This run uses the ASAP7 PDK with modified .lib files. The gates' delay, capacitance and power values were changed, so the results differ from those of the original ASAP7. The other PDK files (.lef, .gds, wire RC) are unchanged.

[config.mk]
export PLATFORM = asap7
export DESIGN_NAME = serial_subtractor
export DESIGN_NICKNAME = d
export VERILOG_FILES = /design/src/rtl/serial_subtractor.sv
export SDC_FILE = /design/constraint.sdc
export NUM_CORES = 1
export LEC_CHECK = 0
export ABC_AREA = 1
export BUFFER_PORTS_ARGS = -buffer_cell BUFx4_ASAP7_75t_R
export CORE_MARGIN = 2.5
export CORE_UTILIZATION = 50
export CORNER = TC
export DETAILED_ROUTE_END_ITERATION = 10
export PLACE_DENSITY = 0.68
export SETUP_SLACK_MARGIN = 2.0
export SLEW_MARGIN = 40
export SYNTH_ARGS = -nofsm -noshare
export SYNTH_HDL_FRONTEND = slang
export SYNTH_SLANG_ARGS = --single-unit
export TC_NLDM_LIB_FILES = /design/modified/asap7sc7p5t_AO_RVT_TT_nldm_211120.lib /design/modified/asap7sc7p5t_INVBUF_RVT_TT_nldm_220122.lib /design/modified/asap7sc7p5t_OA_RVT_TT_nldm_211120.lib /design/modified/asap7sc7p5t_SIMPLE_RVT_TT_nldm_211120.lib /design/modified/asap7sc7p5t_SEQ_RVT_TT_nldm_220123.lib
[constraint.sdc]
# times in ps, capacitances in fF
create_clock -name clk -period 230 [get_ports clk]
set_input_delay 23 -clock clk [delete_from_list [all_inputs] [get_ports clk]]
set_output_delay 23 -clock clk [all_outputs]
set_load 2 [all_outputs]
[src/rtl/serial_subtractor.sv]
// Bit-serial subtractor: diff = a - b, one bit per clock LSB first, through a
// single full-subtractor slice with a registered borrow.
module serial_subtractor #(
  parameter int WIDTH = 8
) (
  input  logic             clk,
  input  logic             rst_n,
  input  logic             start,
  input  logic [WIDTH-1:0] a,
  input  logic [WIDTH-1:0] b,
  output logic             busy,
  output logic             done,
  output logic [WIDTH-1:0] diff,
  output logic             bout,
  output logic [1:0]       state_dbg
);

  localparam int CW = (WIDTH > 1) ? $clog2(WIDTH) : 1;
  localparam logic [CW-1:0] LAST = CW'(WIDTH - 1);

  localparam logic [1:0] S_IDLE  = 2'd0;
  localparam logic [1:0] S_SHIFT = 2'd1;
  localparam logic [1:0] S_DONE  = 2'd2;

  logic [1:0]       state_q, state_d;
  logic [WIDTH-1:0] a_sh_q, a_sh_d;
  logic [WIDTH-1:0] b_sh_q, b_sh_d;
  logic [WIDTH-1:0] acc_q, acc_d;
  logic [WIDTH-1:0] diff_q, diff_d;
  logic             br_q, br_d;
  logic             bout_q, bout_d;
  logic [CW-1:0]    cnt_q, cnt_d;

  logic d_bit;
  logic bo_bit;

  // Full-subtractor slice on the operand LSBs and the stored borrow.
  assign d_bit  = a_sh_q[0] ^ b_sh_q[0] ^ br_q;
  assign bo_bit = (~a_sh_q[0] & b_sh_q[0]) | (~(a_sh_q[0] ^ b_sh_q[0]) & br_q);

  always_comb begin
    state_d = state_q;
    a_sh_d  = a_sh_q;
    b_sh_d  = b_sh_q;
    acc_d   = acc_q;
    diff_d  = diff_q;
    br_d    = br_q;
    bout_d  = bout_q;
    cnt_d   = cnt_q;
    case (state_q)
      S_IDLE: begin
        if (start) begin
          a_sh_d  = a;
          b_sh_d  = b;
          br_d    = 1'b0;
          cnt_d   = '0;
          state_d = S_SHIFT;
        end
      end
      S_SHIFT: begin
        a_sh_d = {1'b0, a_sh_q[WIDTH-1:1]};
        b_sh_d = {1'b0, b_sh_q[WIDTH-1:1]};
        acc_d  = {d_bit, acc_q[WIDTH-1:1]};
        br_d   = bo_bit;
        cnt_d  = cnt_q + 1'b1;
        if (cnt_q == LAST) begin
          diff_d  = {d_bit, acc_q[WIDTH-1:1]};
          bout_d  = bo_bit;
          state_d = S_DONE;
        end
      end
      S_DONE:  state_d = S_IDLE;
      default: state_d = S_IDLE;
    endcase
  end

  always_ff @(posedge clk or negedge rst_n) begin
    if (!rst_n) begin
      state_q <= S_IDLE;
      a_sh_q  <= '0;
      b_sh_q  <= '0;
      acc_q   <= '0;
      diff_q  <= '0;
      br_q    <= 1'b0;
      bout_q  <= 1'b0;
      cnt_q   <= '0;
    end else begin
      state_q <= state_d;
      a_sh_q  <= a_sh_d;
      b_sh_q  <= b_sh_d;
      acc_q   <= acc_d;
      diff_q  <= diff_d;
      br_q    <= br_d;
      bout_q  <= bout_d;
      cnt_q   <= cnt_d;
    end
  end

  // start/done handshake: start is sampled only in IDLE; done pulses one cycle.
  assign busy      = (state_q == S_SHIFT);
  assign done      = (state_q == S_DONE);
  assign diff      = diff_q;
  assign bout      = bout_q;
  assign state_dbg = state_q;

endmodule

[asap7_excerpts/config.mk]
# Some lines of asap7/config.mk
# The design's config.mk overrides what is set with ?=.
export DONT_USE_CELLS          = *x1p*_ASAP7* *xp*_ASAP7*
export DONT_USE_CELLS          += SDF* ICG*
export PLACE_DENSITY ?= 0.60
export MIN_ROUTING_LAYER       ?= M2
export MIN_CLK_ROUTING_LAYER   ?= M4
export MAX_ROUTING_LAYER       ?= M7
[asap7_excerpts/tech.lef]
# Some lines of asap7/lef/asap7_tech_1x_201209.lef
LAYER M1
  TYPE ROUTING ;
  DIRECTION VERTICAL ;
  PITCH 0.036 ;
  WIDTH 0.018 ;
END M1
LAYER M2
  TYPE ROUTING ;
  DIRECTION HORIZONTAL ;
  WIDTH 0.018 ;
  PITCH 0.045 0.036 ;
END M2
LAYER M3
  TYPE ROUTING ;
  DIRECTION VERTICAL ;
  PITCH 0.036 ;
  WIDTH 0.018 ;
END M3
LAYER M4
  TYPE ROUTING ;
  DIRECTION HORIZONTAL ;
  PITCH 0.048 ;
  WIDTH 0.024 ;
END M4
LAYER M5
  TYPE ROUTING ;
  DIRECTION VERTICAL ;
  PITCH 0.048 ;
  WIDTH 0.024 ;
END M5
LAYER M6
  TYPE ROUTING ;
  DIRECTION HORIZONTAL ;
  PITCH 0.064 ;
  WIDTH 0.032 ;
END M6
LAYER M7
  TYPE ROUTING ;
  DIRECTION VERTICAL ;
  PITCH 0.064 ;
  WIDTH 0.032 ;
  TYPE ROUTING ;
  DIRECTION VERTICAL ;
END M7
# Some lines of asap7/lef/asap7sc7p5t_28_R_1x_220121a.lef
SITE asap7sc7p5t
  CLASS CORE ;
  SIZE 0.054 BY 0.270 ;
END asap7sc7p5t
[asap7_excerpts/setRC.tcl]
# Some lines of asap7/setRC.tcl
# kohm/um and fF/um, for estimates until the routed wires are extracted.
set_layer_rc -layer M2 -resistance 4.62311E-02 -capacitance 1.84542E-01
set_layer_rc -layer M3 -resistance 3.63251E-02 -capacitance 1.53955E-01
set_layer_rc -layer M4 -resistance 2.03083E-02 -capacitance 1.89434E-01
set_layer_rc -layer M5 -resistance 1.93005E-02 -capacitance 1.71593E-01
set_layer_rc -layer M6 -resistance 1.18619E-02 -capacitance 1.76146E-01
set_layer_rc -layer M7 -resistance 1.25311E-02 -capacitance 1.47030E-01
set_wire_rc -signal -resistance 3.23151E-02 -capacitance 1.73323E-01
set_wire_rc -clock -resistance 5.13971E-02 -capacitance 1.44549E-01
[asap7_excerpts/modified/cells.lib]
/* Modified .lib (not the original ASAP7 values) */
/* An excerpt, not the whole library; the values are the modified ones that the flow read. It holds,
   for a selection of cell families, the type with the most instances after synthesis (run 1). It
   also covers part of the worst setup path after synthesis (run 1). Delay tables are given for some
   arcs of that path, cut to the rows and columns near its slews and loads. Of an arc's conditions,
   only those that set its delay on the path are kept. The other tables are samples, cut to their
   first index points. All files have the units and conditions of the first. Other cells, attributes
   and tables are omitted. */
/* /design/modified/asap7sc7p5t_AO_RVT_TT_nldm_211120.lib (modified) */
library (asap7sc7p5t_AO_RVT_TT_nldm_211120) {
  delay_model : table_lookup;
  capacitive_load_unit (1,ff);
  leakage_power_unit : "1pW";
  time_unit : "1ps";
  voltage_unit : "1V";
  nom_voltage : 0.7;
  lu_table_template (delay_template_7x7_x1) {
    variable_1 : input_net_transition;
    variable_2 : total_output_net_capacitance;
  }
  cell (AOI21x1_ASAP7_75t_R) {
    area : 0.11664;
    leakage_power () {
      value : 184.091;
    }
    pin (Y) {
      direction : output;
      function : "(!A1 * !B) + (!A2 * !B)";
      timing () {
        related_pin : "A1";
        timing_sense : negative_unate;
        timing_type : combinational;
        cell_rise (delay_template_7x7_x1) {
          index_1 ("5, 10, 20");
          index_2 ("0.36, 0.72");
          values ( \
            "8.14175, 9.66436", \
            "9.38451, 10.8927", \
            "11.2388, 13.0543" \
          );
        }
      }
    }
    pin (A1) {
      direction : input;
      capacitance : 0.867766;
      rise_capacitance : 0.857087;
      fall_capacitance : 0.867766;
    }
    pin (A2) {
      direction : input;
      capacitance : 0.751365;
      rise_capacitance : 0.751365;
      fall_capacitance : 0.750723;
    }
    pin (B) {
      direction : input;
      capacitance : 0.884809;
      rise_capacitance : 0.884809;
      fall_capacitance : 0.883272;
    }
  }
}
/* /design/modified/asap7sc7p5t_INVBUF_RVT_TT_nldm_220122.lib (modified) */
library (asap7sc7p5t_INVBUF_RVT_TT_nldm_211120) {
  lu_table_template (delay_template_7x7_x1) {
    variable_1 : input_net_transition;
    variable_2 : total_output_net_capacitance;
  }
  cell (BUFx12f_ASAP7_75t_R) {
    area : 0.26244;
    pin (Y) {
      direction : output;
      function : "A";
      timing () {
        related_pin : "A";
        timing_sense : positive_unate;
        timing_type : combinational;
        cell_fall (delay_template_7x7_x1) {
          index_1 ("10, 20");
          index_2 ("5.76, 11.52");
          values ( \
            "14.1347, 15.9809", \
            "16.8655, 18.7049" \
          );
        }
      }
    }
    pin (A) {
      direction : input;
      capacitance : 2.41317;
      rise_capacitance : 2.41317;
      fall_capacitance : 2.41165;
    }
  }
  cell (BUFx2_ASAP7_75t_R) {
    area : 0.0729;
    leakage_power () {
      value : 276.945;
    }
    pin (Y) {
      direction : output;
      function : "A";
    }
    pin (A) {
      direction : input;
      capacitance : 0.550307;
      rise_capacitance : 0.550307;
      fall_capacitance : 0.550257;
    }
  }
  cell (INVx1_ASAP7_75t_R) {
    area : 0.04374;
    leakage_power () {
      value : 120.735;
    }
    pin (Y) {
      direction : output;
      function : "!A";
    }
    pin (A) {
      direction : input;
      capacitance : 0.632327;
      rise_capacitance : 0.632327;
      fall_capacitance : 0.63204;
    }
  }
  cell (INVx4_ASAP7_75t_R) {
    area : 0.08748;
    pin (Y) {
      direction : output;
      function : "!A";
      timing () {
        related_pin : "A";
        timing_sense : negative_unate;
        timing_type : combinational;
        cell_fall (delay_template_7x7_x1) {
          index_1 ("20, 40, 80");
          index_2 ("2.88, 5.76, 11.52");
          values ( \
            "6.87807, 9.27338, 12.9601", \
            "9.0082, 12.3575, 17.3178", \
            "11.7269, 16.3628, 23.2486" \
          );
        }
      }
    }
    pin (A) {
      direction : input;
      capacitance : 2.38318;
      rise_capacitance : 2.38282;
      fall_capacitance : 2.38318;
    }
  }
}
/* /design/modified/asap7sc7p5t_OA_RVT_TT_nldm_211120.lib (modified) */
library (asap7sc7p5t_OA_RVT_TT_nldm_211120) {
  lu_table_template (delay_template_7x7_x1) {
    variable_1 : input_net_transition;
    variable_2 : total_output_net_capacitance;
  }
  cell (OA21x2_ASAP7_75t_R) {
    area : 0.10206;
    pin (Y) {
      direction : output;
      function : "(A1 * B) + (A2 * B)";
      timing () {
        related_pin : "B";
        timing_sense : positive_unate;
        timing_type : combinational;
        when : "(A1 * !A2)";
        cell_rise (delay_template_7x7_x1) {
          index_1 ("20, 40");
          index_2 ("1.44, 2.88");
          values ( \
            "19.4289, 22.2549", \
            "22.5573, 25.4176" \
          );
        }
      }
    }
    pin (A1) {
      direction : input;
      capacitance : 0.665621;
      rise_capacitance : 0.656574;
      fall_capacitance : 0.665621;
    }
    pin (A2) {
      direction : input;
      capacitance : 0.701869;
      rise_capacitance : 0.700709;
      fall_capacitance : 0.701869;
    }
    pin (B) {
      direction : input;
      capacitance : 0.687185;
      rise_capacitance : 0.687185;
      fall_capacitance : 0.678133;
    }
  }
  cell (OAI22x1_ASAP7_75t_R) {
    area : 0.1458;
    leakage_power () {
      value : 306.143;
    }
    pin (Y) {
      direction : output;
      function : "(!A1 * !A2) + (!B1 * !B2)";
    }
    pin (A1) {
      direction : input;
      capacitance : 1.28432;
      rise_capacitance : 1.26506;
      fall_capacitance : 1.28432;
    }
    pin (A2) {
      direction : input;
      capacitance : 1.44984;
      rise_capacitance : 1.44984;
      fall_capacitance : 1.44755;
    }
    pin (B1) {
      direction : input;
      capacitance : 1.1745;
      rise_capacitance : 1.17248;
      fall_capacitance : 1.1745;
    }
    pin (B2) {
      direction : input;
      capacitance : 1.34615;
      rise_capacitance : 1.34615;
      fall_capacitance : 1.32756;
    }
  }
}
/* /design/modified/asap7sc7p5t_SIMPLE_RVT_TT_nldm_211120.lib (modified) */
library (asap7sc7p5t_SIMPLE_RVT_TT_nldm_211120) {
  lu_table_template (delay_template_7x7_x1) {
    variable_1 : input_net_transition;
    variable_2 : total_output_net_capacitance;
  }
  power_lut_template (power_template_7x7_x1) {
    variable_1 : input_transition_time;
    variable_2 : total_output_net_capacitance;
  }
  cell (AND3x1_ASAP7_75t_R) {
    area : 0.08748;
    leakage_power () {
      value : 224.695;
    }
    pin (Y) {
      direction : output;
      function : "(A * B * C)";
      timing () {
        related_pin : "A";
        timing_sense : positive_unate;
        timing_type : combinational;
        cell_rise (delay_template_7x7_x1) {
          index_1 ("5, 10");
          index_2 ("0.72, 1.44, 2.88");
          values ( \
            "15.9893, 18.7505, 23.4726", \
            "16.9353, 19.731, 24.3988" \
          );
        }
      }
      internal_power () {
        related_pin : "C";
        rise_power (power_template_7x7_x1) {
          index_1 ("5, 10, 20");
          index_2 ("0.72, 1.44");
          values ( \
            "0.0874963, 0.091313", \
            "0.0846191, 0.0882609", \
            "0.0803773, 0.0836815" \
          );
        }
      }
    }
    pin (A) {
      direction : input;
      capacitance : 0.477702;
      rise_capacitance : 0.477173;
      fall_capacitance : 0.477702;
    }
    pin (B) {
      direction : input;
      capacitance : 0.447942;
      rise_capacitance : 0.447942;
      fall_capacitance : 0.438292;
    }
    pin (C) {
      direction : input;
      capacitance : 0.447355;
      rise_capacitance : 0.447355;
      fall_capacitance : 0.436814;
    }
  }
  cell (FAx1_ASAP7_75t_R) {
    area : 0.20412;
    leakage_power () {
      value : 403.159;
    }
    pin (CON) {
      direction : output;
      function : "(!A * !B) + (!A * !CI) + (!B * !CI)";
      timing () {
        related_pin : "A";
        timing_sense : negative_unate;
        timing_type : combinational;
        cell_rise (delay_template_7x7_x1) {
          index_1 ("5, 10");
          index_2 ("0.72, 1.44, 2.88");
          values ( \
            "19.8179, 25.6314, 37.1948", \
            "21.4687, 27.3376, 38.8869" \
          );
        }
      }
    }
    pin (SN) {
      direction : output;
      function : "(A * B * !CI) + (A * !B * CI) + (!A * B * CI) + (!A * !B * !CI)";
    }
    pin (A) {
      direction : input;
      capacitance : 1.42503;
      rise_capacitance : 1.42217;
      fall_capacitance : 1.42503;
    }
    pin (B) {
      direction : input;
      capacitance : 1.55743;
      rise_capacitance : 1.55677;
      fall_capacitance : 1.55743;
    }
    pin (CI) {
      direction : input;
      capacitance : 1.16568;
      rise_capacitance : 1.16399;
      fall_capacitance : 1.16568;
    }
  }
  cell (NAND2x1_ASAP7_75t_R) {
    area : 0.08748;
    leakage_power () {
      value : 242.686;
    }
    pin (Y) {
      direction : output;
      function : "(!A) + (!B)";
    }
    pin (A) {
      direction : input;
      capacitance : 1.00008;
      rise_capacitance : 1.00008;
      fall_capacitance : 0.963511;
    }
    pin (B) {
      direction : input;
      capacitance : 1.00023;
      rise_capacitance : 0.998731;
      fall_capacitance : 1.00023;
    }
  }
  cell (NAND2x2_ASAP7_75t_R) {
    area : 0.1458;
    pin (Y) {
      direction : output;
      function : "(!A) + (!B)";
      timing () {
        related_pin : "B";
        timing_sense : negative_unate;
        timing_type : combinational;
        cell_rise (delay_template_7x7_x1) {
          index_1 ("5, 10, 20");
          index_2 ("1.44, 2.88");
          values ( \
            "9.32872, 12.6849", \
            "11.2216, 14.5468", \
            "14.6614, 18.442" \
          );
        }
      }
    }
    pin (A) {
      direction : input;
      capacitance : 1.94127;
      rise_capacitance : 1.94127;
      fall_capacitance : 1.86602;
    }
    pin (B) {
      direction : input;
      capacitance : 2.05992;
      rise_capacitance : 2.05852;
      fall_capacitance : 2.05992;
    }
  }
  cell (NOR2x1_ASAP7_75t_R) {
    area : 0.08748;
    leakage_power () {
      value : 132.121;
    }
    pin (Y) {
      direction : output;
      function : "(!A * !B)";
      internal_power () {
        related_pin : "B";
        rise_power (power_template_7x7_x1) {
          index_1 ("5, 10, 20");
          index_2 ("0.72, 1.44");
          values ( \
            "0.312471, 0.318595", \
            "0.302565, 0.311987", \
            "0.295762, 0.300784" \
          );
        }
      }
    }
    pin (A) {
      direction : input;
      capacitance : 0.981333;
      rise_capacitance : 0.944468;
      fall_capacitance : 0.981333;
    }
    pin (B) {
      direction : input;
      capacitance : 0.996836;
      rise_capacitance : 0.996836;
      fall_capacitance : 0.994416;
    }
  }
  cell (NOR2x2_ASAP7_75t_R) {
    area : 0.1458;
    pin (Y) {
      direction : output;
      function : "(!A * !B)";
      timing () {
        related_pin : "B";
        timing_sense : negative_unate;
        timing_type : combinational;
        cell_rise (delay_template_7x7_x1) {
          index_1 ("5, 10, 20");
          index_2 ("5.76, 11.52");
          values ( \
            "12.4186, 20.6388", \
            "13.6142, 21.8495", \
            "15.905, 24.2049" \
          );
        }
      }
    }
    pin (A) {
      direction : input;
      capacitance : 1.89217;
      rise_capacitance : 1.82539;
      fall_capacitance : 1.89217;
    }
    pin (B) {
      direction : input;
      capacitance : 2.00981;
      rise_capacitance : 2.00981;
      fall_capacitance : 2.00265;
    }
  }
  cell (TIEHIx1_ASAP7_75t_R) {
    area : 0.04374;
    leakage_power () {
      value : 1.88519;
    }
    pin (H) {
      direction : output;
      function : "1";
    }
  }
  cell (XNOR2x2_ASAP7_75t_R) {
    area : 0.16038;
    leakage_power () {
      value : 553.497;
    }
    pin (Y) {
      direction : output;
      function : "(A * B) + (!A * !B)";
      timing () {
        related_pin : "A";
        timing_sense : positive_unate;
        timing_type : combinational;
        when : "B";
        cell_rise (delay_template_7x7_x1) {
          index_1 ("5, 10, 20");
          index_2 ("1.44, 2.88");
          values ( \
            "23.4613, 27.4207", \
            "24.6983, 28.6572", \
            "27.1069, 31.0527" \
          );
        }
      }
    }
    pin (A) {
      direction : input;
      capacitance : 0.836483;
      rise_capacitance : 0.832818;
      fall_capacitance : 0.836483;
    }
    pin (B) {
      direction : input;
      capacitance : 0.808699;
      rise_capacitance : 0.808699;
      fall_capacitance : 0.718762;
    }
  }
}
/* /design/modified/asap7sc7p5t_SEQ_RVT_TT_nldm_220123.lib (modified) */
library (asap7sc7p5t_SEQ_RVT_TT_nldm_220123) {
  lu_table_template (delay_template_7x7) {
    variable_1 : input_net_transition;
    variable_2 : total_output_net_capacitance;
  }
  power_lut_template (passive_power_template_7x1) {
    variable_1 : input_transition_time;
  }
  cell (DFFASRHQNx1_ASAP7_75t_R) {
    area : 0.37908;
    leakage_power () {
      value : 678.104;
    }
    pin (QN) {
      direction : output;
      function : "IQN";
      timing () {
        related_pin : "CLK";
        timing_sense : non_unate;
        timing_type : rising_edge;
        cell_rise (delay_template_7x7) {
          index_1 ("5, 10, 20");
          index_2 ("2.88, 5.76, 11.52");
          values ( \
            "49.4012, 60.1226, 78.5741", \
            "50.7151, 61.4372, 79.8889", \
            "53.2714, 63.9897, 82.457" \
          );
        }
      }
    }
    pin (CLK) {
      direction : input;
      capacitance : 0.546221;
      rise_capacitance : 0.546221;
      fall_capacitance : 0.544093;
      internal_power () {
        when : "(!D * !RESETN * !SETN * !QN)";
        rise_power (passive_power_template_7x1) {
          index_1 ("5, 10");
          values ( \
            "0.253663, 0.250903" \
          );
        }
      }
    }
    pin (D) {
      direction : input;
      capacitance : 0.662781;
      rise_capacitance : 0.662781;
      fall_capacitance : 0.659331;
    }
    pin (RESETN) {
      direction : input;
      capacitance : 0.872952;
      rise_capacitance : 0.872952;
      fall_capacitance : 0.870042;
    }
    pin (SETN) {
      direction : input;
      capacitance : 1.27375;
      rise_capacitance : 1.27114;
      fall_capacitance : 1.27375;
    }
    ff (IQN,IQNN) {
      clear : "!SETN";
      clocked_on : "CLK";
      next_state : "!D";
      preset : "!RESETN";
    }
  }
}
The following results are with the modified .lib, not the original.
* Cells and area after synthesis (run 1), for the excerpt's cell types
** Cells by type
- DFFASRHQNx1 :: count 38, total area 14.405 sq um
- NOR2x1 :: count 35, total area 3.062 sq um
- INVx1 :: count 33, total area 1.443 sq um
- AND3x1 :: count 30, total area 2.624 sq um
- AOI21x1 :: count 22, total area 2.566 sq um
- NAND2x1 :: count 14, total area 1.225 sq um
- BUFx2 :: count 5, total area 0.364 sq um
- BUFx12f :: count 3, total area 0.787 sq um
- OAI22x1 :: count 2, total area 0.292 sq um
- OA21x2 :: count 2, total area 0.204 sq um
- INVx4 :: count 2, total area 0.175 sq um
- FAx1 :: count 1, total area 0.204 sq um
- XNOR2x2 :: count 1, total area 0.160 sq um
- NAND2x2 :: count 1, total area 0.146 sq um
- NOR2x2 :: count 1, total area 0.146 sq um
- TIEHIx1 :: count 1, total area 0.044 sq um
- types not in the excerpt (9) :: count 26, total area 2.552 sq um
- total :: count 217, total area 30.399 sq um

* Cell delays on the worst setup path before layout (run 1)
OpenSTA, ideal clock, no wires.
** Start of the path
- Path type :: flip-flop to flip-flop
- Clock arrival at the launching flip-flop :: 0.0 ps
** Arc by arc
- DFFASRHQNx1 :: pins CLK -> QN, edges rise -> rise, input transition 0.0 ps, fanout 6, output load 5.88 fF, cell delay 59.2 ps
- INVx4 :: pins A -> Y, edges rise -> fall, input transition 48.8 ps, fanout 2, output load 4.00 fF, cell delay 11.0 ps
- NOR2x2 :: pins B -> Y, edges fall -> rise, input transition 12.3 ps, fanout 8, output load 7.44 fF, cell delay 16.5 ps
- INVx4 :: pins A -> Y, edges rise -> fall, input transition 28.3 ps, fanout 5, output load 7.82 fF, cell delay 12.1 ps
- BUFx12f :: pins A -> Y, edges fall -> fall, input transition 13.8 ps, fanout 10, output load 10.34 fF, cell delay 16.6 ps
- NAND2x2 :: pins B -> Y, edges fall -> rise, input transition 9.0 ps, fanout 1, output load 0.69 fF, cell delay 9.1 ps
- OA21x2 :: pins B -> Y, edges rise -> rise, input transition 20.1 ps, fanout 1, output load 0.66 fF, cell delay 17.9 ps
** At the end point
- Arrival time :: 142.5 ps
- Data required time :: 215.8 ps
- Slack :: 73.4 ps

The following results are with the modified .lib, not the original.
==> reports/results.txt, run 1 <==
RSZ-0062 raised after global routing: no
Final period utilization: 87.36%
Routed WL: 522 um
Synthesized area: 30.40 um^2
Startpoint types: register
Setup TNS: 0 ps
Vias in the first global route: 1857
Max Clk Rate: 4.977 GHz
Crit path capture type: output port
Fin Clk Skew: 3.876 ps
Clk sinks: 38
Logic gate share of total power: 53.5%
DIE AREA: 163.8 um^2
Pwr dens: 28480 nW/um^2
First-pass GRT wire length: 874 um
H-tree lvl count: 2
CTS root buffer: BUFx2
Worst Path Required: 207 ps
Post-CTS setup buffers: 0
CTS tree: built
Max-cap violation count: 0
GP Congestion: 0.5123
Minimum clock period: 200.9 ps
Drt wl/cell: 1.517 um
Detailed router's first-iteration violation count: 47
Worst-path clk slew: 31 ps
Core area: 58.38 um^2
Remaining DRCs: 0
Critical Path AT: 178 ps
Outcome: finished clean
Cell-internal power: 0.6158 mW
Synthesis Warnings: 1
Max_slew headroom: 60.47%
Via count: 1875
ANT nets after route: 0
Routed vias/inst: 5.451
Setup crit end: done
Distinct cells, synth: 25
Psw: 0.4234 mW
Final-report max-slew violation count: 0
Die X: 12.80 um
Worst-Skew Late Latency: 42 ps
Cts bufs inserted: 5
Grt ovf: 0
Synthesized netlist cell count: 217
Final setup viols: 0
Synthesis-to-finish area growth: 20.05%
Register area share after synthesis: 47.39%
Resized cells post-CTS: 0
Reg2Reg Capture Point: a_sh_q[6]
Commonest cells after routing, fill and taps aside: DFFASRHQNx1 (38), TIEHIx1 (38), NOR2x1 (35), INVx1 (33), BUFx4 (31)
Min-delay worst type: in -> reg
Critical path peak fanout: 22
All-Layer GR Usage: 4.104%
Share of cells above drive strength 1: 23.96%
Leak Pwr: 49.83 nW
Part of the power in registers: 36.5%
Reg2Reg Depth: 5
Kind of critical path: reg -> out
Syn avg cell area: 0.1401 um^2
Max VDD drop: 6.221 mV
Final hold vios: 0
Worst-Margin Slew: 126.5 ps
DP HPWL: 376.1 um
CP startpoint: state_dbg[0]
Initial Util: 52.07%
Worst Hold Depth: 3
Ports: 32
Die Height: 12.80 um
Clock share of power: 10.1%
Reg-to-reg critical path startpoint: state_dbg[1]
Largest net degree at the start of global routing: 39
Post-synthesis sequential element count: 38
Switching Share: 40.74%
Worst hold slack: 5.022 ps
Number of diodes: 0
Drt first pass iters: 4
NumNets Final: 308
Rows: 28
Worst-case clock buffer depth: 2
Port Buf Inserts: 31
Hold-fix buffer count after cts: 3
R2R Setup Slk: 52 ps
-- metrics by stage --
stage	total power, mW	utilization [%]	area (um^2)	instances	setup slack (ps)
floorplan	0.8758	-	32.02	254	73.38
global placement	0.9432	61.14	35.69	333	59.36
detailed placement	0.9476	61.14	35.69	333	59.31
CTS	1.051	62.39	36.42	343	28.90
global route	1.089	62.51	36.49	344	22.19
finish	1.039	62.51	36.49	344	29.08
-- registers in the layout, summed over array words and instances, names as in the netlist --
name	cells
cnt_q	3
br_q	1
b_sh_q	8
bout	1
state_dbg	2
a_sh_q	8
acc_q	7
diff	8
-- Yosys cell counts --
master / instances / area (um^2)
INVx4: 2 / 0.1750
BUFx3: 3 / 0.2624
OAI22x1: 2 / 0.2916
NOR2x1: 35 / 3.062
BUFx2: 5 / 0.3645
AO21x1: 2 / 0.1750
AND3x1: 30 / 2.624
XNOR2x2: 1 / 0.1604
NOR2x2: 1 / 0.1458
NOR3x1: 1 / 0.1604
AND2x4: 1 / 0.1458
INVx1: 33 / 1.443
BUFx4f: 1 / 0.1166
DFFASRHQNx1: 38 / 14.41
OAI21x1: 1 / 0.1166
TIEHIx1: 1 / 0.04374
INVx2: 1 / 0.05832
FAx1: 1 / 0.2041
AOI22x1: 2 / 0.2916
AND2x2: 14 / 1.225
OA21x2: 2 / 0.2041
BUFx12f: 3 / 0.7873
NAND2x1: 14 / 1.225
AOI21x1: 22 / 2.566
NAND2x2: 1 / 0.1458
-- layer usage --
metal  global-route usage, %  up-vias  wire [um]
M7                         0        -          0
M6                         0        0          0
M2                     9.126     1017        210
M3                     7.497       70        241
M5                     1.701        0         27
M1                         -      768          -
M4                     1.815       20         43
-- power by group through the flow --
stage,Combinational [mW],Clock [mW],Sequential [mW]
6_report,0.556,0.105,0.379
5_1_grt,0.591,0.113,0.386
4_1_cts,0.564,0.107,0.380
3_5_place_dp,0.561,0,0.386
3_3_place_gp,0.557,0,0.386
2_1_floorplan,0.498,0,0.377
-- cell type report --
class,instances,area (um^2)
clock buffers,5,0.3645
clock inverters,2,0.1458
fillers,362,21.88
inverters,36,1.677
multi-input cells,130,12.74
flip-flops and latches,38,14.41
well taps,56,1.633
tie cells,38,1.662
repair buffers,39,3.864
-- worst min-delay path by stage --
| stage | start | end | slack, ps |
|---|---|---|---|
| 2_1_floorplan | rst_n | a_sh_q[0] | 7 |
| 3_3_place_gp | acc_q[1] | acc_q[1] | 44 |
| 3_5_place_dp | rst_n | diff[3] | 44 |
| 4_1_cts | b[3] | b_sh_q[3] | 4 |
| 5_1_grt | b[0] | b_sh_q[0] | 2 |
| 6_report | a[1] | a_sh_q[1] | 5 |
-- kinds of logic (layout without fill, tap and decap cells) --
kind of cell / count (synthesis) / count (layout) / share of synthesized area, %
simple gates: 97 / 97 / 28.73
buf+inv: 48 / 82 / 10.55
flops: 38 / 38 / 47.39
compound gates: 31 / 31 / 11.99
fa+ha+maj: 1 / 1 / 0.6715
other cells: 1 / 38 / 0.1439
xor+xnor: 1 / 1 / 0.5276
-- critical path, cell delays in order (launching register included) --
cell	delay, ps
DFFASRHQNx1	61
INVx2	11
BUFx3	25
NOR2x1	11
BUFx4	21
Power figures use the tool's default switching activity.
==> inputs of run 2 (changes only) <==
--- a/config.mk
+++ b/config.mk
@@ -11,6 +11,7 @@
 export CORE_UTILIZATION = 50
 export CORNER = TC
 export DETAILED_ROUTE_END_ITERATION = 10
+export GPL_ROUTABILITY_DRIVEN = 0
 export PLACE_DENSITY = 0.68
 export SETUP_SLACK_MARGIN = 2.0
 export SLEW_MARGIN = 40
==> constraint.sdc (replaced) <==
# times in ps, capacitances in fF
create_clock -name clk -period 230 [get_ports clk]
set_input_delay 34.5 -clock clk [delete_from_list [all_inputs] [get_ports clk]]
set_output_delay 34.5 -clock clk [all_outputs]
set_load 2 [all_outputs]
The following results are with the modified .lib, not the original.
==> run 2 against run 1 <==
Net effect: non-clock buffer count down 5; core utilization is 0.60 points lower; cell area is 0.96% lower; critical endpoint unchanged; sequential share of layout area increased by 0.38 points; clock skew rose by 0.74 ps; first-iteration DRC count is 100% higher; largest power group unchanged; die area did not move; sequential power is essentially flat; fmax decreased by 7.5%; final cell count fell by 1.2%; highest routed layer unchanged; global-route usage decreased by 0.19 points; wire length decreased by 1.1%.
==> reports/results.txt, run 2 (same netlist as run 1, synthesis figures left out) <==
Outcome: finished clean
RSZ-0062 raised after global routing: no
Cts bufs inserted: 5
Post-CTS setup buffers: 0
M2 WL: 212 um
Top sig layer: M5
Drt first pass iters: 3
Setup TNS: 0 ps
Resized cells post-CTS: 0
Worst-Margin Slew: 92.48 ps
DR WL M3: 239 um
Final Power: 1.041 mW
Final hold vios: 0
Startpoint types: register
Dpl cell area: 35.55 um^2
Die X: 12.80 um
Die Height: 12.80 um
Worst-Skew Late Latency: 43 ps
All-Layer GR Usage: 3.917%
Share of cells above drive strength 1: 22.89%
Crit path capture type: output port
Kind of critical path: reg -> out
DIE AREA: 163.8 um^2
Worst-path clk slew: 34 ps
Minimum clock period: 217.3 ps
H-tree lvl count: 2
Remaining DRCs: 0
Critical path peak fanout: 17
DR WL M4: 35 um
Critical Path AT: 183 ps
Number of diodes: 0
Clk sinks: 38
ANT nets after route: 0
Rows: 28
Final period utilization: 94.48%
DP HPWL: 374.3 um
Max_slew headroom: 71.10%
Via count: 1851
Max VDD drop: 5.468 mV
Max-cap violation count: 0
Core area: 58.38 um^2
Commonest cells after routing, fill and taps aside: DFFASRHQNx1 (38), TIEHIx1 (38), NOR2x1 (35), INVx1 (33), BUFx4 (31)
Drt wl/cell: 1.518 um
Vias in the first global route: 1728
Final instance area: 36.14 um^2
Synthesis-to-finish area growth: 18.90%
Hold-fix buffer count after cts: 0
First-pass GRT wire length: 835 um
Final setup viols: 0
CTS root buffer: BUFx2
Detailed router's first-iteration violation count: 95
Min-delay worst type: in -> async
Dpl ws: 48.84 ps
Fin worst setup slack: 12.70 ps
Initial Util: 52.07%
Grt ovf: 0
Routed WL: 516 um
Fin Clk Skew: 4.611 ps
Max Clk Rate: 4.602 GHz
Largest net degree at the start of global routing: 39
Pwr dens: 28800 nW/um^2
CTS tree: built
Worst Path Required: 196 ps
Worst-case clock buffer depth: 2
Leak Pwr: 48.84 nW
Port Buf Inserts: 31
Final-report max-slew violation count: 0
Routed vias/inst: 5.444
Ports: 32
NumNets Final: 303
[run 2: worst paths after layout]
check | from | endpoint | slack (ps) | cells past startpoint
worst max-delay path | state_dbg[1] | done | 13 | 3
worst min-delay path | rst_n | diff[3] | 4 | 1
worst max register to register | state_dbg[1] | cnt_q[0] | 40 | 5
worst min register to register | acc_q[1] | acc_q[1] | 43 | 1
max in group asynchronous | rst_n | a_sh_q[0] | 197 | 1
min in group clk | b[7] | b_sh_q[7] | 6 | 3
[run 2: routing by layer]
layer / up-vias / GRT usage [%]
M1: 759 / -
M2: 1010 / 8.560
M3: 61 / 7.258
M4: 21 / 1.645
M5: 0 / 1.750
M6: 0 / 0
M7: - / 0
[run 2: power breakdown]
group	total, mW	switching [mW]	internal (mW)
registers	0.381	0.0639	0.317
logic	0.550	0.287	0.263
clock network	0.111	0.0771	0.0337
total	1.04	0.428	0.613
[run 2: per-stage QoR]
step / hold slack, ps / instances / utilization (%)
2_1_floorplan: 18.42 / 254 / -
5_1_grt: 2.990 / 340 / 61.91
3_3_place_gp: 44.18 / 332 / 60.89
3_5_place_dp: 44.52 / 332 / 60.89
6_report: 4.219 / 340 / 61.91
4_1_cts: 4.556 / 340 / 61.91
[run 2: layout make-up]
cell class / instances / area, um^2
Inverter: 36 / 1.677
Clock inverter: 3 / 0.2333
Timing Repair Buffer: 34 / 3.426
Fill cell: 357 / 22.23
Sequential cell: 38 / 14.41
Tap cell: 56 / 1.633
Tie cell: 38 / 1.662
Clock buffer: 5 / 0.3645
Multi-Input combinational cell: 130 / 12.74
[run 2: critical path, cell delays in order, from the launching register on]
cell and delay, ps:
DFFASRHQNx1 72, BUFx3 33, NOR2x1 11, BUFx4 21
